$ cat config.mk
export PLATFORM = ihp-sg13g2
export DESIGN_NAME = trap_sequencer
export DESIGN_NICKNAME = d
export VERILOG_FILES = /design/src/rtl/trap_sequencer.sv
export SDC_FILE = /design/constraint.sdc
export NUM_CORES = 1
export LEC_CHECK = 0
export BUFFER_PORTS_ARGS = -buffer_cell sg13g2_buf_4
export CAP_MARGIN = 5
export CORE_MARGIN = 20
export CORE_UTILIZATION = 44
export CTS_BUF_LIST = sg13g2_buf_4 sg13g2_buf_8 sg13g2_buf_16
export DETAILED_ROUTE_END_ITERATION = 7
export PLACE_DENSITY = 0.83
export SLEW_MARGIN = 20
export SYNTH_ARGS = -nofsm -noshare
export SYNTH_HDL_FRONTEND = slang
export SYNTH_SLANG_ARGS = --single-unit
$ cat constraint.sdc
create_clock -name clk_i -period 1.1 [get_ports clk_i]
set_input_delay 0.11 -clock clk_i [delete_from_list [all_inputs] [get_ports clk_i]]
set_output_delay 0.11 -clock clk_i [all_outputs]
set_load 0.1 [all_outputs]
$ cat src/rtl/trap_sequencer.sv
// Trap-entry controller: arbitrates EX exceptions against interrupts, drains the stall, commits the trap to the CSRs, then redirects fetch.
// Optional CERES_TRAP_VECTORED_EN: vectored handler addressing for interrupts when mtvec mode is 01.
module trap_sequencer #(
  parameter int XLEN = 32
) (
  input  logic            clk_i,
  input  logic            rst_ni,
  input  logic            stall_i,
  input  logic            ex_valid_i,
  input  logic [XLEN-1:0] ex_pc_i,
  input  logic            exc_valid_i,
  input  logic [XLEN-1:0] exc_cause_i,
  input  logic [XLEN-1:0] exc_tval_i,
  input  logic            timer_irq_i,
  input  logic            sw_irq_i,
  input  logic            ext_irq_i,
  input  logic            mstatus_mie_i,
  input  logic [XLEN-1:0] mie_i,
  input  logic [XLEN-1:0] mtvec_i,
  output logic            trap_active_o,
  output logic [XLEN-1:0] trap_cause_o,
  output logic [XLEN-1:0] trap_mepc_o,
  output logic [XLEN-1:0] trap_tval_o,
  output logic            flush_o,
  output logic            redirect_o,
  output logic [XLEN-1:0] redirect_pc_o,
  output logic            busy_o
);

  typedef enum logic [1:0] {IDLE, DRAIN, COMMIT, REDIRECT} state_t;

  localparam logic [XLEN-1:0] CAUSE_SW  = {1'b1, (XLEN-1)'(3)};
  localparam logic [XLEN-1:0] CAUSE_TMR = {1'b1, (XLEN-1)'(7)};
  localparam logic [XLEN-1:0] CAUSE_EXT = {1'b1, (XLEN-1)'(11)};

  state_t          state_q, state_d;
  logic            take;
  logic            take_irq;
  logic [XLEN-1:0] cause_d;
  logic [XLEN-1:0] tval_d;
  logic            irq_gate;
  logic [XLEN-1:0] base;
  logic [XLEN-1:0] handler_pc;

  // Interrupts only at a valid instruction boundary; exceptions need a valid EX instruction.
  assign irq_gate = mstatus_mie_i & ex_valid_i;

  always_comb begin
    take     = 1'b0;
    take_irq = 1'b0;
    cause_d  = '0;
    tval_d   = '0;
    if (ex_valid_i && exc_valid_i) begin
      take    = 1'b1;
      cause_d = exc_cause_i;
      tval_d  = exc_tval_i;
    end else if (irq_gate && ext_irq_i && mie_i[11]) begin
      take     = 1'b1;
      take_irq = 1'b1;
      cause_d  = CAUSE_EXT;
    end else if (irq_gate && sw_irq_i && mie_i[3]) begin
      take     = 1'b1;
      take_irq = 1'b1;
      cause_d  = CAUSE_SW;
    end else if (irq_gate && timer_irq_i && mie_i[7]) begin
      take     = 1'b1;
      take_irq = 1'b1;
      cause_d  = CAUSE_TMR;
    end
  end

  always_comb begin
    state_d = state_q;
    case (state_q)
      IDLE:     if (take) state_d = DRAIN;
      DRAIN:    if (!stall_i) state_d = COMMIT;
      COMMIT:   state_d = REDIRECT;
      REDIRECT: state_d = IDLE;
      default:  state_d = IDLE;
    endcase
  end

  always_ff @(posedge clk_i or negedge rst_ni) begin
    if (!rst_ni) begin
      state_q <= IDLE;
    end else begin
      state_q <= state_d;
    end
  end

  // Payload is captured only on the IDLE->DRAIN edge and held until the next trap.
  always_ff @(posedge clk_i or negedge rst_ni) begin
    if (!rst_ni) begin
      trap_cause_o <= '0;
      trap_mepc_o  <= '0;
      trap_tval_o  <= '0;
    end else if (state_q == IDLE && take) begin
      trap_cause_o <= cause_d;
      trap_mepc_o  <= ex_pc_i;
      trap_tval_o  <= tval_d;
    end
  end

  assign base = {mtvec_i[XLEN-1:2], 2'b00};

`ifdef CERES_TRAP_VECTORED_EN
  logic trap_irq_q;

  always_ff @(posedge clk_i or negedge rst_ni) begin
    if (!rst_ni) begin
      trap_irq_q <= 1'b0;
    end else if (state_q == IDLE && take) begin
      trap_irq_q <= take_irq;
    end
  end

  always_comb begin
    handler_pc = base;
    if (trap_irq_q && mtvec_i[1:0] == 2'b01) begin
      handler_pc = base + {trap_cause_o[XLEN-3:0], 2'b00};
    end
  end
`else
  logic unused_mode;
  assign unused_mode = ^{mtvec_i[1:0], take_irq};
  assign handler_pc  = base;
`endif

  logic unused_mie;
  assign unused_mie = ^{mie_i[XLEN-1:12], mie_i[10:8], mie_i[6:4], mie_i[2:0]};

  assign trap_active_o = (state_q == COMMIT);
  assign redirect_o    = (state_q == REDIRECT);
  assign redirect_pc_o = redirect_o ? handler_pc : '0;
  assign flush_o       = (state_q != IDLE);
  assign busy_o        = (state_q != IDLE);

endmodule

* After elaboration in Yosys (flattened, before gate mapping)
Cells that the tools add are included.
** Operators by class
- Bitwise logic cells :: 1
- Reduce and logical (&&, ||, !) cells :: 11
- Equal/unequal tests :: 5
- Mux-type cells :: 13
** Operator list (count)
- 32-bit 2-to-1 mux :: 6
- 1-bit logical AND :: 8
- 2-bit one-hot mux with 4 select lines :: 1
- 2-bit equality test (second input constant) :: 2
- 1-bit 2-to-1 mux :: 4
- 2-bit 2-to-1 mux :: 2
- 2-bit != test (second input constant) :: 2
- 2-bit by 1-bit equality test with 1-bit output (second input constant) :: 1
- 2-bit zero test :: 1
- 2-bit AND reduction :: 1
- 2-bit nonzero test :: 1
- 1-bit AND :: 1
** Word-level totals
- Input port bits :: 169
- Bits in registers :: 98
- Logic and storage cells :: 34
- Output and inout port bits :: 132

* Longest topological paths before layout
Gate-level depths: netlist of the first run.
- Word-level depth :: 9
- Gate-level depth with buffers :: 8
- Depth with buffers taken out :: 4

* Worst setup path after synthesis of the first run
Ideal clock, no wire load.
- Path kind :: reg-to-output
- Start point :: register state_q[0]
- End point :: output redirect_pc_o[22]
- Cell stages (with the launch flop) :: 5
- Path buffers :: 2
- Path slack :: -0.249 ns
- Arrival :: 1.239 ns
- Required time :: 0.990 ns
- Cell sequence :: dfrbpq_1 and2_1 buf_1 buf_1 and2_1
** On the way
- Cells in the longest elaborated chain, start to end :: 2
** RTL lines
- start, declared :: line 36 : state_t state_q, state_d;
- start signal, assigned :: line 87 : state_q <= state_d;
- 2-bit equality test :: line 133 : assign redirect_o = (state_q == REDIRECT);
- named net redirect_o :: line 25 : output logic redirect_o,
- 32-bit 2-to-1 mux :: line 134 : assign redirect_pc_o = redirect_o ? handler_pc : '0;
- end, declared :: line 26 : output logic [XLEN-1:0] redirect_pc_o,
The timed path passes the listed nets, and every way through them passes these cells.

* Worst setup path in the final report of the first run
- Start point :: register state_q[1]
- End point :: output redirect_pc_o[15]
** On the way
- Cells in the longest elaborated chain, start to end :: 2
** RTL lines (line)
- 2-bit equality test :: 133
- 32-bit 2-to-1 mux :: 134
Every way passes these cells.

==> reports/qor.yml, run 1 <==
fmax_mhz: 715
cts_buffers: 17
crit_path_top_delay_cell: "dfrbpq_2"
cts_max_level: 4
setup_viols_final: 130
critPathMostFrequentCell: "buf_8"
gr-total-overflow: 0
grt_max_degree: 17
synth_common_cells: "dfrbpq_1, and2_1, a21o_1"
worst_setup_hold_path_clk_slew_ns: 0.04
post_drt_wl_per_cell_um: 42.6
die_area_mm2: 0.0298
iter_0_drt_violations: 405
min_period_over_period_pct: 127
cts_tree: "done"
reg2reg_depth: 11
std_cell_rows: 34
initial_standard_cell_utilization_of_the_core_pct: 45.5
cts_num_sinks: 98
grt_use_total_pct: 13.0
clock_root_buffer: "buf_4"
coreArea_mm2: 0.0170
min-delay-path-class: "primary input to flip-flop"
ys_seq_area_share_pct: 62.0
setup_total_negative_slack_ns: -27.78
wp_data_required_ns: 0.99
floorplan.die.height_um: 173
rsz0062_at_grt: "true"
yosys_warnings: 1
cell_by_cell_listing_of_the_critical_path: "buf_8 > and2_2 > buf_8 > and2_1 > buf_8"
worst_setup_path_end_kind: "output pin"
timing.final.ws_setup_ns: -0.299
antenna_found_initial: 0
fill_cells: 308
drt_first_pass_iters: 4
failed_checks: "max-fanout violations, negative setup slack"
route.antenna.remaining_nets: 0
worst_hold_path.num_cells: 5
path_max_fanout: 7
critPathLaunchType: "flip-flop"
routability_cong: 0.589
cp.arrival_ns: 1.29
via_count_of_the_first_global_routing_pass: 4658
final_max_slew_viol_count: 0
final-hold-violation-count: 0
drv.max_cap_violation_count: 0
fin_skew_ns: 0.00277
synth_top_cell_area_share_pct: 62.0
drcViolationCount: 0
via_count: 4773
port_buffers: 267
clock_tree.buffer_depth: 2
yosys.cell_count.top_type: "dfrbpq_1"
dp_hpwl_um: 18200
max-vdd-ir-drop_mv: 37.3
routed_wirelength_um: 33900
relSlewSlack_pct: 87.2
ys_ff_latch: 98
tightest_slew_ns: 0.322
boundaryPins: 301
fanout_violations: 1
die_x_um: 173
worst_skew_pair.late_latency_ns: 0.45
yosys_most_used_dff: "dfrbpq_1"
period_needed_ns: 1.40
run_status: "finished with violations"
vias_per_cell: 6.00
leakage_power_of_the_design_nw: 342
netlist_area_mm2: 0.00775
count_of_inserted_antenna_diode_cells: 0
yosys-top-cells-area: "dfrbpq_1, and2_1, a21o_1"
synth_top_cell_by_area: "dfrbpq_1"
synth_area_per_cell_um2: 22.5
netlist_instances: 344
layout-drive-gt1-share_pct: 46.5
synthDistinctLibCells: 24
wire_length_of_the_first_global_routing_pass_um: 41200
pwr_density_cell_mw_per_mm2: 1590
num_tap_cells: 0
worstSetupPathType: "flip-flop to output pin"
layout.nets: 953
pre_cts_ws_ns: -0.122
max_stage_delay_ns: 0.20
area_delta_synth_final_pct: 103
==> stage by stage <==
| step | cell area [um2] | cells | total power, W | hold WS, ns | utilization [%] |
|---|---|---|---|---|---|
| after CTS | 15000 | 787 | 0.0239 | 0.0124 | 88.1 |
| after floorplan | 7780 | 345 | 0.0161 | 0.207 | - |
| after global routing | 15700 | 796 | 0.0256 | 0.0285 | 92.5 |
| after global placement | 11800 | 644 | 0.0193 | 0.278 | 69.5 |
| after detailed placement | 11800 | 645 | 0.0194 | 0.286 | 69.5 |
| final | 15700 | 796 | 0.0251 | 0.0205 | 92.5 |
==> sequential cells by signal, indices dropped and copies added, names as in the netlist <==
register,cells
state_q,2
trap_cause_o,32
trap_mepc_o,32
trap_tval_o,32
==> cell usage in the layout, fill, tap and decap left out, types with 2 or more instances in the layout <==
cell type,Yosys,routed
nor2_2,1,2
a21oi_1,3,2
and2_2,0,22
a22oi_1,4,4
nand4_1,2,2
buf_4,2,236
and2_1,91,69
buf_16,5,40
dfrbpq_1,98,96
mux2_1,32,32
inv_1,10,24
buf_8,4,48
tielo,1,2
buf_2,8,16
dfrbpq_2,0,2
dlygate4sd3_1,0,100
nor2_1,4,3
a21o_1,61,61
buf_1,7,23
nand2_1,4,4
==> repair_timing <==
action | 4_1_cts | 5_1_grt
endpoints found under the hold margin | 102 | 0
setup buffers | 10 | 13
gates resized for setup | 74 | 68
hold buffers | 101 | 0
endpoints found under the setup margin | 42 | 131
pin swaps | 44 | 17
==> critical path: cells and delay by family, from the launching register on <==
family,cells,cell delay (ns)
buf+inv,3,0.32
flops,1,0.20
simple gates,2,0.32
==> cells by family after synthesis <==
logic type | count (synthesis) | share of synthesized area, %
simple gates | 107 | 12.4
flops | 98 | 62.0
compound gates | 70 | 11.2
buf+inv | 36 | 6.81
mux | 32 | 7.49
other cells | 1 | 0.0937
==> layout make-up <==
| type | count | area [um2] | share of cell area (%) |
|---|---|---|---|
| Clock buffer | 17 | 740 | 4.70 |
| Clock inverter | 14 | 76.2 | 0.484 |
| Timing Repair Buffer | 446 | 7580 | 48.1 |
| Tie cell | 2 | 14.5 | 0.0922 |
| Sequential cell | 98 | 4800 | 30.5 |
| Inverter | 10 | 54.4 | 0.346 |
| Multi-Input combinational cell | 209 | 2480 | 15.7 |
==> where the power goes <==
| group | switching, W | internal [W] |
|---|---|---|
| Clock | 0.00117 | 0.00226 |
| Combinational | 0.00889 | 0.00471 |
| Sequential | 0.000830 | 0.00721 |
| Total | 0.0109 | 0.0142 |
==> worst paths after layout <==
path                                                   start                           end  slack, ns
worst max-delay path                  state_q[1]$_DFFE_PN0P_             redirect_pc_o[15]      -0.30
worst min-delay path                           mstatus_mie_i        state_q[0]$_DFFE_PN0P_       0.02
worst max register to register        state_q[1]$_DFFE_PN0P_   trap_mepc_o[11]$_DFFE_PN0P_      -0.27
worst min register to register  trap_cause_o[31]$_DFFE_PN0P_  trap_cause_o[31]$_DFFE_PN0P_       0.31
max in group asynchronous                             rst_ni    trap_mepc_o[3]$_DFFE_PN0P_       0.41
min in group asynchronous                             rst_ni   trap_mepc_o[23]$_DFFE_PN0P_       0.26
==> routing by layer <==
metal   vias to the layer above  track usage (%)  routed length, um
Metal5                        -                0                 87
Metal4                        8             1.13               2950
Metal3                      267             18.1              13300
Metal2                     2379             34.9              17600
Metal1                     2119                -                  -
(Power assumes the default switching activity.)
==> inputs of run 2 (changes only) <==
CORE_UTILIZATION = 49   (was 44)
CTS_BUF_LIST = sg13g2_buf_4 sg13g2_buf_8   (was sg13g2_buf_4 sg13g2_buf_8 sg13g2_buf_16)
PLACE_DENSITY = 0.91   (was 0.83)
clock period = 1.8 ns   (was 1.1 ns; I/O delays follow)
==> run 2 against run 1 <==
- setup slack better by 0.56 ns
- the flow finishes with violations (max-fanout violations)
- sequential power decreased by 40%
- clock skew is 0.0073 ns higher
- non-clock buffer count shrank 131
- clock power down 64%
- count of clock-buffer cells in the layout unchanged
- sequential share of layout area is 9.6 points higher
- critical path depth unchanged
- largest cell class is now registers
- sequential cell count unchanged
- combinational power down 49%
==> reports/qor.yml, run 2 (synthesized netlist as in run 1, its figures left out) <==
clock_tree.buffer_depth: 2  # unchanged
worst_setup_path_end_kind: "output pin"  # unchanged
area_delta_synth_final_pct: 54.6  # was 103%
cts_max_level: 4  # unchanged
totalPowerFinal_w: 0.0130  # was 0.0251 W
tightest_slew_ns: 0.324  # was 0.322 ns
layout.nets: 822  # was 953
critical_path.startpoint: "state_q[0]$_DFFE_PN0P_"  # was state_q[1]$_DFFE_PN0P_
period_needed_ns: 1.54
post_drt_wl_per_cell_um: 32.4  # was 42.6 um
leakage_power_of_the_design_nw: 332  # was 342 nW
reg2reg_depth: 6  # was 11
coreArea_mm2: 0.0152  # was 0.0170 mm2
cts_num_sinks: 98  # unchanged
grt_max_degree: 17  # unchanged
net-switching-power_w: 0.00592  # was 0.0109 W
layout_commonest_cell: "buf_4"  # unchanged
initial_standard_cell_utilization_of_the_core_pct: 51.1  # was 45.5%
iter_0_drt_violations: 137  # was 405
dp_hpwl_um: 18500  # was 18200 um
routability_cong: 0.695  # was 0.589
vias_per_cell: 5.35  # was 6.00
floorplan.die.height_um: 166  # was 173 um
rsz0062_at_grt: "false"  # was true
grt.metal4_usage_pct: 0.130  # was 1.13%
run_status: "finished with violations"  # unchanged
final_cell_mix: "buf_4, dfrbpq_1, and2_1, a21o_1, buf_1"  # was buf_4, dlygate4sd3_1, dfrbpq_1, and2_1, a21o_1
cts_hold_buf: 0  # was 101
final_max_slew_viol_count: 0  # unchanged
fin_skew_ns: 0.0101  # was 0.00277 ns
worst_skew_pair.late_latency_ns: 0.33  # was 0.45 ns
wire_length_of_the_first_global_routing_pass_um: 31200  # was 41200 um
port_buffers: 267  # unchanged
std_cell_rows: 32  # was 34
failed_checks: "max-fanout violations"  # was max-fanout violations, negative setup slack
cell_internal_pwr_w: 0.00704  # was 0.0142 W
drcViolationCount: 0  # unchanged
setup_total_negative_slack_ns: 0  # was -27.78 ns
count_of_inserted_antenna_diode_cells: 0  # unchanged
drv.max_cap_violation_count: 0  # unchanged
die_area_mm2: 0.0275  # was 0.0298 mm2
via_count_of_the_first_global_routing_pass: 3825  # was 4658
via_count: 3559  # was 4773
reg2reg_setup_slack_ns: 0.40  # was -0.27 ns
crit-reg2reg-capture: "trap_mepc_o[0]$_DFFE_PN0P_"  # was trap_mepc_o[11]$_DFFE_PN0P_
cts_buffers: 17  # unchanged
max-vdd-ir-drop_mv: 18.5  # was 37.3 mV
seqCellArea_mm2: 0.00480  # about the same
postCtsSetupRepairBufs: 0  # was 10
clock_root_buffer: "buf_4"  # unchanged
die_x_um: 166  # was 173 um
setup_viols_final: 0  # was 130
relSlewSlack_pct: 87.1  # was 87.2%
grt.metal3_usage_pct: 17.9  # was 18.1%
pwr_density_cell_mw_per_mm2: 1080  # was 1590 mW/mm2
multi_input_comb_area_mm2: 0.00241  # was 0.00248 mm2
final-hold-violation-count: 0  # unchanged
boundaryPins: 301  # unchanged
antenna_found_initial: 0  # unchanged
metal2Wirelength_um: 10800  # was 17600 um
cts-resized-gates: 0  # was 74
worst_setup_hold_path_clk_slew_ns: 0.03  # was 0.04 ns
rr_startpoint: "state_q[0]$_DFFE_PN0P_"  # was state_q[1]$_DFFE_PN0P_
wl_metal3_um: 10500  # was 13300 um
worstSetupPathType: "flip-flop to output pin"  # unchanged
endpoint: "redirect_pc_o[18]"  # was redirect_pc_o[15]
fanout_violations: 1  # unchanged
pwr-share-comb_pct: 53.5  # was 54.3%
gr-total-overflow: 0  # unchanged
min-delay-path-class: "primary input to flip-flop"  # unchanged
cp.arrival_ns: 1.36  # was 1.29 ns
min_period_over_period_pct: 85.5
grt_use_total_pct: 10.3  # was 13.0%
layout-drive-gt1-share_pct: 43.5  # was 46.5%
fill_cells: 551  # was 308
route.antenna.remaining_nets: 0  # unchanged
metal4_wirelength_um: 242  # was 2950 um
grt.busiest_layer: "Metal2"  # unchanged
fmax_mhz: 650
num_tap_cells: 0  # unchanged
wp_data_required_ns: 1.62  # was 0.99 ns
drt_first_pass_iters: 4  # unchanged
grt.metal2_usage_pct: 23.9  # was 34.9%
routed_wirelength_um: 21600  # was 33900 um
critPathLaunchType: "flip-flop"  # unchanged
post-route-util_pct: 79.1  # was 92.5%
power.share.switching_pct: 45.7  # was 43.4%
cts_tree: "done"  # unchanged
pwr-share-clk_pct: 9.5  # was 13.7%
largest_registers_in_the_final_layout: "trap_cause_o: 32 flops, trap_mepc_o: 32 flops, trap_tval_o: 32 flops"  # unchanged
sequentialPowerShare_pct: 37.0  # was 32.1%
path_max_fanout: 8  # was 7
run 2: changes by cell type in the layout (fill, tap and decap cells not counted), sizes merged:
| cell | change |
|---|---|
| dlygate4sd3 | -100 |
| buf | -31 |
run 2: cell type report:
class | instances | share of cell area (%)
timing repair buffer | 315 | 35.3
multi-input combinational | 209 | 20.1
sequential | 98 | 40.1
clock inverter | 14 | 0.636
inverter | 10 | 0.454
tie | 2 | 0.121
clock buffer | 17 | 3.27
run 2: how the worst min path moves through the flow:
stage                                      from                          end  slack, ns  cells past startpoint
CTS                              exc_cause_i[1]  trap_cause_o[1]$_DFFE_PN0P_       0.02                      3
detailed placement  trap_cause_o[2]$_DFFE_PN0P_  trap_cause_o[2]$_DFFE_PN0P_       0.29                      2
finish                           exc_cause_i[1]  trap_cause_o[1]$_DFFE_PN0P_       0.03                      3
floorplan                                rst_ni       state_q[0]$_DFFE_PN0P_       0.28                      0
global placement    trap_cause_o[1]$_DFFE_PN0P_  trap_cause_o[1]$_DFFE_PN0P_       0.28                      2
global route                        ex_pc_i[25]  trap_mepc_o[25]$_DFFE_PN0P_      0.001                      2
run 2: power by group through the flow:
stage / Sequential (W) / Combinational, W / Clock [W]
floorplan: 0.00822 / 0.00158 / 0
global placement: 0.00477 / 0.00688 / 0
detailed placement: 0.00481 / 0.00695 / 0
CTS: 0.00480 / 0.00697 / 0.00126
global route: 0.00487 / 0.00711 / 0.00133
finish: 0.00479 / 0.00693 / 0.00124
run 2: critical path, cell delays in order, from the launching register on:
cell and delay (ns):
dfrbpq_1 0.23, and2_1 0.16, buf_1 0.16, buf_1 0.18
and2_1 0.13, buf_4 0.17
run 2: per-stage QoR:
stage | std cells | instance area (um2) | hold WS [ns] | setup WS [ns]
detailed placement | 634 | 11500 | 0.286 | 0.292
floorplan | 345 | 7760 | 0.277 | 0.381
global route | 665 | 12000 | 0.00141 | 0.131
CTS | 665 | 12000 | 0.0199 | 0.237
global placement | 634 | 11500 | 0.277 | 0.347
finish | 665 | 12000 | 0.0311 | 0.261
run 2: layer usage:
layer   part of all wire [%]  up-vias
Metal1                     -     1848
Metal2                    50     1667
Metal3                    49       44
Metal4                   1.1        0
Metal5                     0        -
==> inputs of run 3 (changes only) <==
CTS_CLUSTER_SIZE = 8   (was not set)
REMOVE_ABC_BUFFERS = 1   (was not set)
clock period = 2 ns   (was 1.8 ns; I/O delays follow)
==> run 3 against run 2 <==
- the run still ends with max-fanout violations unresolved
- critical path depth stayed put
- critical endpoint is now redirect_pc_o[13]
- highest routed layer unchanged
- clock skew is 0.0035 ns lower
- largest cell class unchanged
- core utilization is 0.22 points higher
- combinational power is 9.5% lower
- cell area is 0.27% higher
- total power is 9.6% lower
==> reports/qor.yml, run 3 (synthesized netlist as in run 1, its figures left out) <==
leakage_power_of_the_design_nw: 325  # was 332 nW
tightest_slew_ns: 0.394  # was 0.324 ns
drcViolationCount: 0  # unchanged
layout-drive-gt1-share_pct: 44.6  # was 43.5%
critPathLaunchType: "flip-flop"  # unchanged
antenna_found_initial: 0  # unchanged
gr-total-overflow: 0  # unchanged
final_max_slew_viol_count: 0  # unchanged
pwr_density_cell_mw_per_mm2: 975  # was 1080 mW/mm2
layout.cells.non_filler: 662  # was 665
floorplan.die.height_um: 166  # unchanged
clock_tree.buffer_depth: 2  # unchanged
die_x_um: 166  # unchanged
totalPowerFinal_w: 0.0117  # was 0.0130 W
grt_max_degree: 17  # unchanged
fanout_violations: 1  # unchanged
min-delay-path-class: "primary input to flip-flop"  # unchanged
area_delta_synth_final_pct: 55.0  # was 54.6%
timing.final.ws_setup_ns: 0.459  # was 0.261 ns
seqCellArea_mm2: 0.00480  # unchanged
setup_viols_final: 0  # unchanged
wire_length_of_the_first_global_routing_pass_um: 33100  # was 31200 um
worstSetupPathType: "flip-flop to output pin"  # unchanged
fin_skew_ns: 0.00652  # was 0.0101 ns
boundaryPins: 301  # unchanged
final-hold-violation-count: 0  # unchanged
routability_cong: 0.608  # was 0.695
layout_commonest_cell: "buf_4"  # unchanged
min_period_over_period_pct: 77.0
final_cell_mix: "buf_4, dfrbpq_1, and2_1, a21o_1, buf_1"  # unchanged
pre_cts_ws_ns: 0.464  # was 0.292 ns
cts-resized-gates: 0  # unchanged
die_area_mm2: 0.0275  # unchanged
fill_cells: 566  # was 551
num_tap_cells: 0  # unchanged
worst_setup_hold_path_clk_slew_ns: 0.04  # was 0.03 ns
number_of_cells_in_the_design_after_placement: 631  # was 634
post-route-util_pct: 79.3  # was 79.1%
rsz0062_at_grt: "false"  # unchanged
dp_hpwl_um: 19300  # was 18500 um
cts_buffers: 17  # unchanged
via_count: 3662  # was 3559
cp.arrival_ns: 1.34  # was 1.36 ns
drt_first_pass_iters: 4  # unchanged
cts_max_level: 4  # unchanged
fmax_mhz: 649
route.antenna.remaining_nets: 0  # unchanged
port_buffers: 267  # unchanged
routed_wirelength_um: 22700  # was 21600 um
cts_tree: "done"  # unchanged
drv.max_cap_violation_count: 0  # unchanged
cts_num_sinks: 98  # unchanged
failed_checks: "max-fanout violations"  # unchanged
via_count_of_the_first_global_routing_pass: 3843  # was 3825
path_max_fanout: 8  # unchanged
period_needed_ns: 1.54
worst_skew_pair.late_latency_ns: 0.34  # was 0.33 ns
postCtsSetupRepairBufs: 0  # unchanged
layout.nets: 819  # was 822
cts_hold_buf: 0  # unchanged
vias_per_cell: 5.53  # was 5.35
std_cell_rows: 32  # unchanged
clock_root_buffer: "buf_4"  # unchanged
largest_registers_in_the_final_layout: "trap_cause_o: 32 flops, trap_mepc_o: 32 flops, trap_tval_o: 32 flops"  # unchanged
wp_data_required_ns: 1.80  # was 1.62 ns
coreArea_mm2: 0.0152  # unchanged
worst_setup_path_end_kind: "output pin"  # unchanged
relSlewSlack_pct: 84.3  # was 87.1%
grt_use_total_pct: 11.0  # was 10.3%
max-vdd-ir-drop_mv: 19.5  # was 18.5 mV
count_of_inserted_antenna_diode_cells: 0  # unchanged
post_drt_wl_per_cell_um: 34.2  # was 32.4 um
initial_standard_cell_utilization_of_the_core_pct: 51.1  # unchanged
post-route-cell-area_mm2: 0.0120  # about the same
iter_0_drt_violations: 161  # was 137
multi_input_comb_area_mm2: 0.00241  # unchanged
run_status: "finished with violations"  # unchanged
dpl-instance-area_mm2: 0.0115  # about the same
## run 3: changes by cell type in the layout (fill, tap and decap cells not counted), sizes merged
| cell | change |
|---|---|
| buf | -3 |
## run 3: path summary, 6_finish.rpt
kind	endpoint	from	cells past startpoint	slack, ns
worst max-delay path	redirect_pc_o[13]	state_q[0]$_DFFE_PN0P_	5	0.46
worst min-delay path	trap_cause_o[0]$_DFFE_PN0P_	exc_cause_i[0]	3	0.05
worst max register to register	trap_cause_o[9]$_DFFE_PN0P_	state_q[0]$_DFFE_PN0P_	6	0.61
worst min register to register	trap_cause_o[31]$_DFFE_PN0P_	trap_cause_o[31]$_DFFE_PN0P_	2	0.31
max in group asynchronous	trap_cause_o[28]$_DFFE_PN0P_	rst_ni	4	1.26
min in group asynchronous	trap_mepc_o[14]$_DFFE_PN0P_	rst_ni	1	0.08
## run 3: critical path, cell delays in order (launching register included)
cell      delay [ns]
dfrbpq_1        0.23
and2_1          0.15
buf_1           0.16
buf_1           0.18
and2_1          0.13
buf_4           0.16
## run 3: stage by stage
| step | TNS (ns) | hold slack [ns] |
|---|---|---|
| detailed placement | 0 | 0.298 |
| finish | 0 | 0.0483 |
| floorplan | -135.09 | 0.297 |
| CTS | 0 | 0.0346 |
| global route | 0 | 0.0180 |
| global placement | 0 | 0.279 |
## run 3: metal layers
layer   share of wire [%]  track usage [%]  routed length, um  up-vias
Metal5                  0                0                  0        -
Metal3                 39             15.3               8950       70
Metal4                1.6                0                354        0
Metal1                  -                -                  -     1843
Metal2                 59             30.7              13400     1749
## run 3: final cells by class
cell class,count,area share (%)
multi-input combinational,209,20.1
clock buffer,17,3.26
timing repair buffer,312,35.5
sequential,98,40.0
inverter,10,0.453
clock inverter,14,0.634
tie,2,0.121
## run 3: where the power goes
group / internal [W] / switching [W]
registers: 0.00396 / 0.000359
logic: 0.00177 / 0.00450
clock network: 0.000625 / 0.000499
total: 0.00635 / 0.00536
